**src/rtl/sel_cnt_gen.sv**
```systemverilog
// Select-count sequencer for the threshold mux: start/stop FSM, up/down wrap or saturate.
// Optional overlap monitor enabled by defining SEL_OVERLAP_FLAG_EN.
module sel_cnt_gen #(
    parameter int unsigned           WIDTH  = 3,
    parameter logic [WIDTH-1:0]      THRESH = 3'b100
) (
    input  logic             clk,
    input  logic             rst_n,
    input  logic             start,
    input  logic             stop,
    input  logic             en,
    input  logic             dir,
    input  logic             wrap,
    input  logic [WIDTH-1:0] load_val,
    output logic [WIDTH-1:0] cnt,
    output logic             ge_thr,
    output logic             le_thr,
    output logic             busy,
    output logic             done,
    output logic             overlap,
    output logic [7:0]       overlap_cnt
);

    typedef enum logic [1:0] {S_IDLE, S_RUN, S_DONE} state_t;

    localparam logic [WIDTH-1:0] CNT_MAX = {WIDTH{1'b1}};

    state_t           state_q, state_d;
    logic [WIDTH-1:0] cnt_q, cnt_d;
    logic [WIDTH-1:0] cnt_step;
    logic             at_bound;

    assign cnt_step = dir ? cnt_q + 1'b1 : cnt_q - 1'b1;
    assign at_bound = dir ? (cnt_q == CNT_MAX) : (cnt_q == '0);

    always_ff @(posedge clk or negedge rst_n) begin
        if (!rst_n) begin
            state_q <= S_IDLE;
            cnt_q   <= '0;
        end else begin
            state_q <= state_d;
            cnt_q   <= cnt_d;
        end
    end

    always_comb begin
        state_d = state_q;
        cnt_d   = cnt_q;
        case (state_q)
            S_IDLE: begin
                if (start) begin
                    cnt_d   = load_val;
                    state_d = S_RUN;
                end
            end
            S_RUN: begin
                // stop wins over a same-cycle step so the count is frozen where it was
                if (stop) begin
                    state_d = S_IDLE;
                end else if (en) begin
                    if (wrap)          cnt_d   = cnt_step;
                    else if (at_bound) state_d = S_DONE;
                    else               cnt_d   = cnt_step;
                end
            end
            S_DONE:  state_d = S_IDLE;
            default: state_d = S_IDLE;
        endcase
    end

    assign cnt    = cnt_q;
    assign ge_thr = (cnt_q >= THRESH);
    assign le_thr = (cnt_q <= THRESH);
    assign busy   = (state_q == S_RUN);
    assign done   = (state_q == S_DONE);

`ifdef SEL_OVERLAP_FLAG_EN
    logic [7:0] ovl_cnt_q, ovl_cnt_d;
    logic       ovl_w;

    assign ovl_w = ge_thr & le_thr;

    always_ff @(posedge clk or negedge rst_n) begin
        if (!rst_n) ovl_cnt_q <= '0;
        else        ovl_cnt_q <= ovl_cnt_d;
    end

    always_comb begin
        ovl_cnt_d = ovl_cnt_q;
        if (state_q == S_IDLE && start)
            ovl_cnt_d = '0;
        else if (state_q == S_RUN && ovl_w && ovl_cnt_q != 8'hFF)
            ovl_cnt_d = ovl_cnt_q + 8'd1;
    end

    assign overlap     = ovl_w;
    assign overlap_cnt = ovl_cnt_q;
`else
    assign overlap     = 1'b0;
    assign overlap_cnt = 8'd0;
`endif

endmodule
```
**config.mk**
```make
export PLATFORM = ihp-sg13g2
export DESIGN_NAME = sel_cnt_gen
export DESIGN_NICKNAME = d
export VERILOG_FILES = /design/src/rtl/sel_cnt_gen.sv
export SDC_FILE = /design/constraint.sdc
export NUM_CORES = 1
export LEC_CHECK = 0
export BUFFER_PORTS_ARGS = -buffer_cell sg13g2_buf_2
export CORE_AREA = 18 18 81 84
export DETAILED_ROUTE_END_ITERATION = 16
export DIE_AREA = 0 0 99 102
export PLACE_DENSITY = 0.41
export SYNTH_ARGS = -nofsm -noshare
export SYNTH_HDL_FRONTEND = slang
export SYNTH_SLANG_ARGS = --single-unit
```
**constraint.sdc**
```tcl
create_clock -name clk -period 3.3 [get_ports clk]
set_clock_uncertainty 0.15 [all_clocks]
set_input_delay 0.33 -clock clk [delete_from_list [all_inputs] [get_ports clk]]
set_output_delay 0.33 -clock clk [all_outputs]
set_load 0.01 [all_outputs]
```
Yosys cells after proc, flatten, opt, wreduce, memory -nomap -nowiden
Index checks and enable logic that the tools add are counted.

word-level totals
  word-level logic and storage cells = 35
  flip-flop bits (word level) = 5
  output and inout port bits = 16
  bits of input ports = 10

cells by class
  add/subtract/negate cells = 2
  reduce and logical (&&, ||, !) cells = 5
  equality and inequality tests = 10
  $lt $le $gt $ge = 2
  multiplexer cells = 14

operators by type and width
  operator                                                                 number
  3-bit two-way mux                                                        6
  2-bit two-way mux                                                        5
  3-bit inequality test, second input constant                             3
  2-bit inequality test, second input constant                             3
  3-bit one-hot mux with 2 select lines                                    1
  5-bit AND reduction                                                      1
  2-bit one-hot mux with 2 select lines                                    1
  4-bit AND reduction                                                      1
  3-bit by 1-bit adder with 3-bit output, second input constant            1
  3-bit == test, second input constant                                     1
  3-bit >= comparator, second input constant                               1
  3-bit <= comparator, second input constant                               1
  3-bit zero test                                                          1
  3-bit by 2-bit inequality test with 1-bit output, second input constant  1
  3-bit by 1-bit subtractor with 3-bit output, second input constant       1
  2-bit by 1-bit == test with 1-bit output, second input constant          1
  2-bit == test, second input constant                                     1
  2-bit zero test                                                          1
  2-bit nonzero test                                                       1
  1-bit two-way mux                                                        1

Longest topological paths before layout
Gate-level depths: netlist (run 1).

  depth after elaboration = 7
  depth in mapped cells = 5
  mapped depth without buffers = 5

Worst setup path after synthesis (run 1)
OpenSTA, ideal clock, no wires.

  path kind = input to register
  from = input port dir
  to = register cnt_q[1] (netlist: cnt[1])
  path buffers = 0
  data required time = 3.015 ns
  setup slack = 2.191 ns
  arrival = 0.824 ns
  stages = 4
  cells stage by stage = and4_1 -> o21ai_1 -> and4_1 -> nor4_2

on the way
  cells in the longest elaborated chain, start to end = 6

ends and longest elaborated chain
  item                                   line  RTL
  start, declared                        12    input logic dir,
  3-bit two-way mux                      33    assign cnt_step = dir ? cnt_q + 1'b1 : cnt_q - 1'b1;
  3-bit two-way mux                      62    else if (at_bound) state_d = S_DONE;
  3-bit two-way mux                      61    if (wrap) cnt_d = cnt_step;
  3-bit two-way mux                      60    end else if (en) begin
  3-bit two-way mux                      58    if (stop) begin
  3-bit one-hot mux with 2 select lines  49    case (state_q)
  end signal, assigned                   42    cnt_q <= cnt_d;
  end, declared                          29    logic [WIDTH-1:0] cnt_q, cnt_d;

Parallel ways exist; a longest one is shown, timed or not. The select of a mux whose other input is x is not followed.
A chain may end at the register's enable or synchronous reset.

Worst setup path after layout (run 1)
  from = register state_q[1]
  to = output port busy

on the way
  cells in the longest elaborated chain, start to end = 1

ends and longest elaborated chain
  item                                      line  RTL
  start, declared                           28    state_t state_q, state_d;
  start signal, assigned                    41    state_q <= state_d;
  2-bit by 1-bit == test with 1-bit output  74    assign busy = (state_q == S_RUN);
  end, declared                             18    output logic busy,

Every way passes these cells.

==> impl_results.md, run 1 <==
- Sequential area share after synthesis: 31.0%
- Share of cells above drive strength 1: 25.3%
- # setup viols final: 0
- Synth area leader: dfrbpq_1
- # diodes: 0
- Worst-margin pin slew: 0.244 ns
- Synth cell types: 19
- NumNets Final: 94
- DRC: 0
- Yosys warns: 1
- Clk slew on worst S/H paths: 0.04 ns
- Pwr dens: 291 nW/um2
- Syn Area/Cell: 12.6 um2
- Mapped Area: 791 um2
- Tcrit/Tclk final: 38.7%
- CTS Buffer Depth: 2
- Crit-path leading delay family: buffers and inverters
- Total setup buffers inserted after CTS: 0
- Number of max-slew violations in the final report: 0
- Antenna violations before repair: 0
- Synthesized flop and latch total: 5
- RSZ-0062 raised after global routing: no
- Post-layout min period: 1.28 ns
- Detailed placer's ending HPWL: 1630 um
- Post-CTS Hold Fix Bufs: 0
- Sum of negative setup slack: 0 ns
- RR Endpoint: cnt[1]
- FMAX: 783 MHz
- Worst path cell trace: nand2b_1 > inv_1 > buf_2
- DR WL/cell: 22.4 um
- Worst IR drop on VDD: 0.000627 V
- Post-Syn Instances: 63
- Relative slew slack: 90.3%
- CTS HTree Levels: 1
- Vias/cell: 5.24
- Post-DRT Antenna Nets: 0
- Most frequent cells in the layout: buf_2 (19), tielo (9), inv_1 (7)
- Type of the worst setup path: reg -> out
- IO Port Bufs: 16
- Worst path max stage delay: 0.23 ns
- Die Ht: 102 um
- Worst Setup Start Kind: register
- Tap Count: 0
- Setup ws final: 2.02 ns
- Total number of vias: 435
- Io pins: 26
- Total CTS buffers: 3
- Crit path buf inv count: 2
- Core Rows: 17
- GRT overflow: 0
- Core area: 4010 um2
- CP Capture Type: output pin
- Aggregate routed wire length: 1860 um
- Critical-path top delay cell: dfrbpq_1
- Hold/Removal Path Class: reg -> reg
- First-pass DRT Iterations: 4
- Worst-skew pair later-pin latency: 0.14 ns
- Fin. Hold Viols: 0
- Critical path startpoint: state_q[1]
- MaxCap Viol Count: 0
- Root buffer cell: buf_2
- Wire length of the first global-routing pass: 3010 um
- Pre-CTS setup slack: 2.01 ns
- CP required: 2.82 ns
- Commonest non-fill, non-tap cell in the layout: buf_2
- WHS Path Cells: 1
- GPL Wtd Cong: 0.489
- # resized after CTS: 0
- Initial core utilization: 19.7%
- WHS: 0.210 ns
- Status: finished, final reports clean
- Leakage power: 189 nW
- Min-delay src: state_q[1]
- Largest net degree at the start of global routing: 8
- Reg2Reg Depth: 5
- Top cell type's share of synthesized area: 31.0%
- Sink of the worst hold path: state_q[0]
- Die area: 10100 um2
- Worst-path fanout max: 7
- 1st-iter DRT viols: 14
- FF-to-FF setup slack: 2.04 ns
- Area contributors post-synth: dfrbpq_1 (31%), buf_1 (9.2%), nor4_1 (6.9%)
- CTS tree: done
- Clk sinks: 5
- Overall routing resource usage: 2.75%
- R2R Path Start: cnt[2]
- Die extent in x: 99 um
- Max-fanout violation count: 0
- Crit path DAT: 0.80 ns
- Vias in the first global route: 489
- Layout area overhead: 22.5%
==> state kept, by name, indices dropped and copies added, names as in the netlist <==
name and flops:
cnt 3, state_q 2
==> worst max path at each step <==
stage | end | slack (ns) | cells after the start
3_3_place_gp | cnt[1] | 2.01 | 5
4_1_cts | busy | 2.02 | 3
5_1_grt | busy | 1.93 | 3
3_5_place_dp | cnt[1] | 2.01 | 5
2_1_floorplan | cnt[1] | 2.19 | 4
6_report | busy | 2.02 | 3
==> cell usage after synthesis <==
cell type and n:
dfrbpq_1 5, nand2_1 4, nor3_1 4, a21o_1 1
xnor2_1 2, a221oi_1 2, nor4_2 2, or2_1 1
nand3b_1 1, o21ai_1 6, nand2b_1 2, a21oi_1 1
nor2b_1 1, nor2_1 6, tielo 1, nor4_1 5
buf_1 10, inv_1 6, and4_1 3
==> layout make-up <==
| cell class | instances | area (um2) |
|---|---|---|
| multi-input combinational | 41 | 434 |
| clock inverter | 1 | 5.44 |
| fill | 301 | 3040 |
| timing repair buffer | 18 | 160 |
| clock buffer | 3 | 27.2 |
| inverter | 6 | 32.7 |
| sequential | 5 | 245 |
| tie | 9 | 65.3 |
==> kinds of logic after synthesis <==
group / Yosys count / share of synthesized area, %
compound gates: 10 / 13.3
xor+xnor: 2 / 3.67
buf+inv: 16 / 13.3
flops: 5 / 31.0
other cells: 1 / 0.917
simple gates: 29 / 37.8
==> power breakdown <==
group | switching (mW) | internal [mW]
Combinational | 0.0651 | 0.0556
Clock | 0.0144 | 0.0187
Sequential | 0.0186 | 0.110
Total | 0.0981 | 0.184
==> metrics by stage <==
step	cell area [um2]	utilization (%)	power (mW)	std cells
after floorplan	849	-	0.202	71
after global placement	936	23.3	0.253	79
after detailed placement	936	23.3	0.252	79
after CTS	969	24.2	0.286	83
after global routing	969	24.2	0.305	83
final	969	24.2	0.282	83
==> metal layers <==
layer / part of all wire (%) / GRT usage, % / wire [um]
Metal5: 0 / 0 / 0
Metal2: 53 / 6.72 / 982
Metal3: 47 / 4.50 / 878
Metal4: 0 / 0 / 0
No activity file was read; power rests on OpenSTA's default activity.
==> run 2: changes to the inputs <==
Settings changed: ABC_AREA from default to 1.
Clock period 3.3 ns to 1.3 ns, I/O delays scaled along.
==> run 2 against run 1 <==
Net effect: global-route usage down 0.21 points; die area did not move; largest cell class unchanged; clock-buffer cell count is the same; design area grew 2.1%; sequential power grew to 2.6 times the previous value; clock power rose to 2.5 times the previous value; setup slack worse by 1.8 ns; non-clock buffer count unchanged; power grew to 2.5 times the previous value; sequential cell count unchanged; via count fell by 0.69%.
==> impl_results.md, run 2 <==
- Status: finished, final reports clean (unchanged)
- Relative slew slack: 93.4% (was 90.3%)
- DR WL/cell: 18.1 um (was 22.4 um)
- CP required: 1.18 ns (was 2.82 ns)
- Total number of vias: 432 (was 435)
- GRT overflow: 0 (unchanged)
- Clk slew on worst S/H paths: 0.03 ns (was 0.04 ns)
- Layout Cells excl Fill: 98 (was 83)
- Max-fanout violation count: 0 (unchanged)
- MaxCap Viol Count: 0 (unchanged)
- Worst IR drop on VDD: 0.00158 V (was 0.000627 V)
- Synth area leader: dfrbpq_1 (unchanged)
- Tcrit/Tclk final: 80.7%
- Worst-skew pair later-pin latency: 0.14 ns (about the same)
- Initial core utilization: 20.0% (was 19.7%)
- Vias/cell: 4.41 (was 5.24)
- CP Capture Type: register (was output pin)
- Crit path DAT: 0.93 ns (was 0.80 ns)
- Total setup buffers inserted after CTS: 0 (unchanged)
- Overall routing resource usage: 2.54% (was 2.75%)
- Leakage power: 188 nW (was 189 nW)
- Post-CTS Hold Fix Bufs: 1 (was 0)
- DRC: 0 (unchanged)
- Pwr dens: 716 nW/um2 (was 291 nW/um2)
- Io pins: 26 (unchanged)
- Root buffer cell: buf_2 (unchanged)
- RSZ-0062 raised after global routing: no (unchanged)
- Core area: 4010 um2 (unchanged)
- Largest net degree at the start of global routing: 9 (was 8)
- CTS tree: done (unchanged)
- CTS HTree Levels: 1 (unchanged)
- Synthesized flop and latch total: 5 (unchanged)
- Sum of negative setup slack: 0 ns (unchanged)
- Share of cells above drive strength 1: 24.5% (was 25.3%)
- Hold/Removal Path Class: in -> reg (was reg -> reg)
- Layout area overhead: 23.3% (was 22.5%)
- Fin. Hold Viols: 0 (unchanged)
- Top cell type's share of synthesized area: 30.5% (was 31.0%)
- Total CTS buffers: 3 (unchanged)
- Mapped Area: 802 um2 (was 791 um2)
- CTS Buffer Depth: 2 (unchanged)
- Pre-CTS setup slack: 0.246 ns (was 2.01 ns)
- First-pass DRT Iterations: 4 (unchanged)
- Type of the worst setup path: reg -> reg (was reg -> out)
- Die Ht: 102 um (unchanged)
- Setup ws final: 0.250 ns (was 2.02 ns)
- Wire length of the first global-routing pass: 2730 um (was 3010 um)
- Most frequent cells in the layout: nand2_1 (27), buf_2 (19), inv_1 (11) (was buf_2 (19), tielo (9), inv_1 (7))
- Area contributors post-synth: dfrbpq_1 (31%), nand2_1 (24%), buf_1 (9.1%) (was dfrbpq_1 (31%), buf_1 (9.2%), nor4_1 (6.9%))
- Worst Setup Start Kind: register (unchanged)
- Tap Count: 0 (unchanged)
- Syn Area/Cell: 10.3 um2 (was 12.6 um2)
- Number of flip-flops in the largest register: 3 (unchanged)
- Worst-margin pin slew: 0.166 ns (was 0.244 ns)
- GPL Wtd Cong: 0.510 (was 0.489)
- Detailed placer's ending HPWL: 1500 um (was 1630 um)
- Final Power: 708 uW (was 282 uW)
- Yosys warns: 1 (unchanged)
- # diodes: 0 (unchanged)
- Vias in the first global route: 471 (was 489)
- 1st-iter DRT viols: 8 (was 14)
- Sequential area share after synthesis: 30.5% (was 31.0%)
- Aggregate routed wire length: 1770 um (was 1860 um)
- Commonest non-fill, non-tap cell in the layout: nand2_1 (was buf_2)
- Post-DRT Antenna Nets: 0 (unchanged)
- Post-layout min period: 1.05 ns
- Reg2Reg Depth: 10 (was 5)
- Die extent in x: 99 um (unchanged)
- Die area: 10100 um2 (unchanged)
- Post-Syn Instances: 78 (was 63)
- Dpl cells: 93 (was 79)
- Worst-path fanout max: 8 (was 7)
- NumNets Final: 109 (was 94)
- Antenna violations before repair: 0 (unchanged)
- # setup viols final: 0 (unchanged)
- Commonest cells in the netlist: nand2_1 (27), buf_1 (10), inv_1 (10) (was buf_1 (10), inv_1 (6), nor2_1 (6), o21ai_1 (6))
- Core Rows: 17 (unchanged)
- Synth Flop Type: dfrbpq_1 (unchanged)
- # resized after CTS: 0 (unchanged)
- WHS Path Cells: 3 (was 1)
- Count leader, synth: nand2_1 (was buf_1)
- Synth cell types: 16 (was 19)
- FMAX: 953 MHz
- Number of max-slew violations in the final report: 0 (unchanged)
- Clk sinks: 5 (unchanged)
- IO Port Bufs: 16 (unchanged)
-- run 2: changes by cell type after synthesis, moves of 3 or more --
| cell | previous run | this run |
|---|---|---|
| nor4_1 | 5 | 1 |
| nand2_1 | 4 | 27 |
| inv_1 | 6 | 10 |
| nand3_1 | 0 | 7 |
| nor3_1 | 4 | 0 |
| o21ai_1 | 6 | 3 |
| and4_1 | 3 | 0 |
-- run 2: layout make-up --
| cell class | instances | area, um2 |
|---|---|---|
| fill | 308 | 3020 |
| clock buffer | 3 | 27.2 |
| clock inverter | 1 | 5.44 |
| multi-input combinational | 50 | 405 |
| sequential | 5 | 245 |
| inverter | 12 | 72.6 |
| timing repair buffer | 18 | 169 |
| tie | 9 | 65.3 |
-- run 2: worst max-delay path: stages, from the launching register on --
cell	delay (ns)
dfrbpq_1	0.26
nand2_1	0.08
inv_1	0.04
nand2_1	0.05
nand2_1	0.06
nand2_1	0.05
nand2_1	0.06
nand2_2	0.07
nand2_2	0.05
nand2_1	0.05
nand2_1	0.04
-- run 2: final timing paths --
path / endpoint / startpoint / slack, ns
hold reg to reg: state_q[1] / state_q[1] / 0.16
max in group asynchronous: state_q[0] / rst_n / 0.93
hold / removal: state_q[0] / start / 0.02
setup reg to reg: cnt[2] / cnt[1] / 0.25
setup / recovery: cnt[2] / cnt[1] / 0.25
min in group asynchronous: cnt[0] / rst_n / 0.05
-- run 2: stage by stage --
stage,utilization (%),cell area (um2),hold slack (ns)
global route,24.7,989,0.0274
finish,24.7,989,0.0184
floorplan,-,860,0.0401
global placement,23.4,940,0.114
CTS,24.7,989,0.0190
detailed placement,23.4,940,0.113
-- run 2: cell families after synthesis --
logic type      count (synthesis)  synth area share, %
buf+inv                        22                 18.1
flops                           5                 30.5
other cells                     1                0.905
compound gates                  6                 7.01
simple gates                   44                 43.4
-- run 2: report_power, final --
group          internal (mW)  switching [mW]
sequential             0.278          0.0525
combinational          0.125           0.169
clock                 0.0474          0.0361
-- run 2: layer usage --
metal   GRT usage [%]  vias to the layer above  wire length, um
Metal4              0                        0                0
Metal3           3.83                        0              710
Metal1              -                      262                -
Metal5              0                        -                0
Metal2           6.63                      170             1060
==> run 3: changes to the inputs <==
Settings changed: ABC_AREA 1 to 0, PLACE_DENSITY 0.41 to 0.42.
Clock period 1.3 ns to 0.9 ns, I/O delays scaled along.
==> run 3 against run 2 <==
Net effect: the run now ends with negative setup slack unresolved; sequential cell count did not move; fmax fell by 1.5%; register-to-register slack got worse by 0.42 ns; clock power is 53% higher; power increased by 86%; final cell count increased by 13%; hold slack worse by 0.0068 ns; via count up 28%; first-iteration DRC count rose to 2.9 times the previous value; core utilization up 8.0 points; die area is the same; largest power group is now combinational cells; highest routed layer is now Metal4.
==> impl_results.md, run 3 (synthesized netlist as in run 1, its figures left out) <==
- Type of the worst setup path: reg -> reg (unchanged)
- RR Endpoint: cnt[0] (was cnt[2])
- Layout Cells excl Fill: 111 (was 98)
- Core Rows: 17 (unchanged)
- WHS: 0.0116 ns (was 0.0184 ns)
- DR WL/cell: 21.8 um (was 18.1 um)
- Tcrit/Tclk final: 118% (was 80.7%)
- Most frequent cells in the layout: buf_2 (23), buf_1 (22), tielo (9) (was nand2_1 (27), buf_2 (19), inv_1 (11))
- Reg2Reg Depth: 4 (was 10)
- Commonest non-fill, non-tap cell in the layout: buf_2 (was nand2_1)
- Relative slew slack: 92.0% (was 93.4%)
- Clk sinks: 5 (unchanged)
- DRC: 0 (unchanged)
- Total number of vias: 554 (was 432)
- NumNets Final: 122 (was 109)
- Post-DRT Antenna Nets: 0 (unchanged)
- Die extent in x: 99 um (unchanged)
- Number of max-slew violations in the final report: 0 (unchanged)
- FMAX: 939 MHz (was 953 MHz)
- CTS HTree Levels: 1 (unchanged)
- Initial core utilization: 19.7% (was 20.0%)
- Worst-path fanout max: 4 (was 8)
- Share of cells above drive strength 1: 38.7% (was 24.5%)
- Tap Count: 0 (unchanged)
- CTS Buffer Depth: 2 (unchanged)
- Die Ht: 102 um (unchanged)
- First-pass DRT Iterations: 4 (unchanged)
- MaxCap Viol Count: 0 (unchanged)
- Root buffer cell: buf_2 (unchanged)
- Antenna violations before repair: 0 (unchanged)
- Max-fanout violation count: 0 (unchanged)
- Io pins: 26 (unchanged)
- Leakage power: 174 nW (was 188 nW)
- Core area: 4010 um2 (unchanged)
- Detailed placer's ending HPWL: 1840 um (was 1500 um)
- Aggregate routed wire length: 2420 um (was 1770 um)
- Overall routing resource usage: 3.46% (was 2.54%)
- Status: complete, but fails checks (was finished, final reports clean)
- GRT overflow: 0 (unchanged)
- # diodes: 0 (unchanged)
- Worst Setup Start Kind: register (unchanged)
- Total CTS buffers: 3 (unchanged)
- 1st-iter DRT viols: 23 (was 8)
- CTS tree: done (unchanged)
- Number of flip-flops in the largest register: 3 (unchanged)
- Post-layout min period: 1.07 ns (was 1.05 ns)
- Worst IR drop on VDD: 0.00266 V (was 0.00158 V)
- Crit path DAT: 0.91 ns (was 0.93 ns)
- Worst-margin pin slew: 0.202 ns (was 0.166 ns)
- # setup viols final: 6 (was 0)
- Die area: 10100 um2 (unchanged)
- Fin. Hold Viols: 0 (unchanged)
- Worst-skew pair later-pin latency: 0.14 ns (about the same)
- Critical path startpoint: state_q[0] (was cnt[1])
- RSZ-0062 raised after global routing: yes (was no)
- Pwr dens: 1010 nW/um2 (was 716 nW/um2)
- Wire length of the first global-routing pass: 3810 um (was 2730 um)
- Failing checks: negative setup slack
- Crit path to: cnt[0] (was cnt[2])
- FF-to-FF setup slack: -0.17 ns (was 0.25 ns)
- IO Port Bufs: 16 (unchanged)
- CP Capture Type: register (unchanged)
- Largest net degree at the start of global routing: 9 (unchanged)
- Sum of negative setup slack: -0.649 ns (was 0 ns)
- GPL Wtd Cong: 0.488 (was 0.510)
- Layout area overhead: 65.6% (was 23.3%)
- Final Power: 1.32 mW (was 708 uW)
- Hold/Removal Path Class: in -> async (was in -> reg)
- Clk slew on worst S/H paths: 0.04 ns (was 0.03 ns)
- Setup ws final: -0.165 ns (was 0.250 ns)
- Vias/cell: 4.99 (was 4.41)
- Vias in the first global route: 606 (was 471)
- Dpl cells: 98 (was 93)
- CP required: 0.75 ns (was 1.18 ns)
- R2R Path Start: state_q[0] (was cnt[1])
run 3: repair_timing:
| action | CTS | global route |
|---|---|---|
| setup buffers | 6 | 4 |
| setup endpoints to repair | 7 | 7 |
| pin swaps | 8 | 5 |
| gates resized for setup | 9 | 10 |
| gates cloned | 0 | 0 |
| hold buffers | 0 | 0 |
run 3: area by class of cell:
cell class,count,area (um2)
Inverter,6,34.5
Clock inverter,1,5.44
Clock buffer,3,27.2
Tie cell,9,65.3
Timing Repair Buffer,46,426
Fill cell,278,2700
Sequential cell,5,254
Multi-Input combinational cell,41,497
run 3: how the worst min path moves through the flow:
stage          start    endpoint
6_report       rst_n  state_q[1]
5_1_grt        rst_n      cnt[2]
4_1_cts        rst_n      cnt[2]
3_5_place_dp   rst_n      cnt[2]
3_3_place_gp   rst_n      cnt[2]
2_1_floorplan   stop  state_q[1]
run 3: per-stage QoR:
| stage | utilization [%] | setup slack [ns] | instance area, um2 |
|---|---|---|---|
| 6_report | 32.7 | -0.165 | 1310 |
| 5_1_grt | 32.7 | -0.232 | 1310 |
| 4_1_cts | 31.3 | -0.141 | 1260 |
| 3_5_place_dp | 27.7 | -0.166 | 1110 |
| 3_3_place_gp | 27.7 | -0.209 | 1110 |
| 2_1_floorplan | - | -0.0970 | 882 |
run 3: per-layer routing:
layer | GRT usage, % | up-vias | routed length, um
Metal1 | - | 304 | -
Metal2 | 8.84 | 246 | 1390
Metal3 | 5.35 | 4 | 1010
Metal4 | 0 | 0 | 21
Metal5 | 0 | - | 0
run 3: power by group:
group,total [mW],switching [mW],internal [mW]
clock network,0.128,0.0587,0.0687
logic,0.723,0.347,0.376
registers,0.466,0.0498,0.417
total,1.32,0.456,0.861
run 3: critical path: stages, from the launching register on:
cell      delay, ns
dfrbpq_2       0.19
nand2b_2       0.12
a221oi_1       0.19
o21ai_1        0.09
a221oi_1       0.17
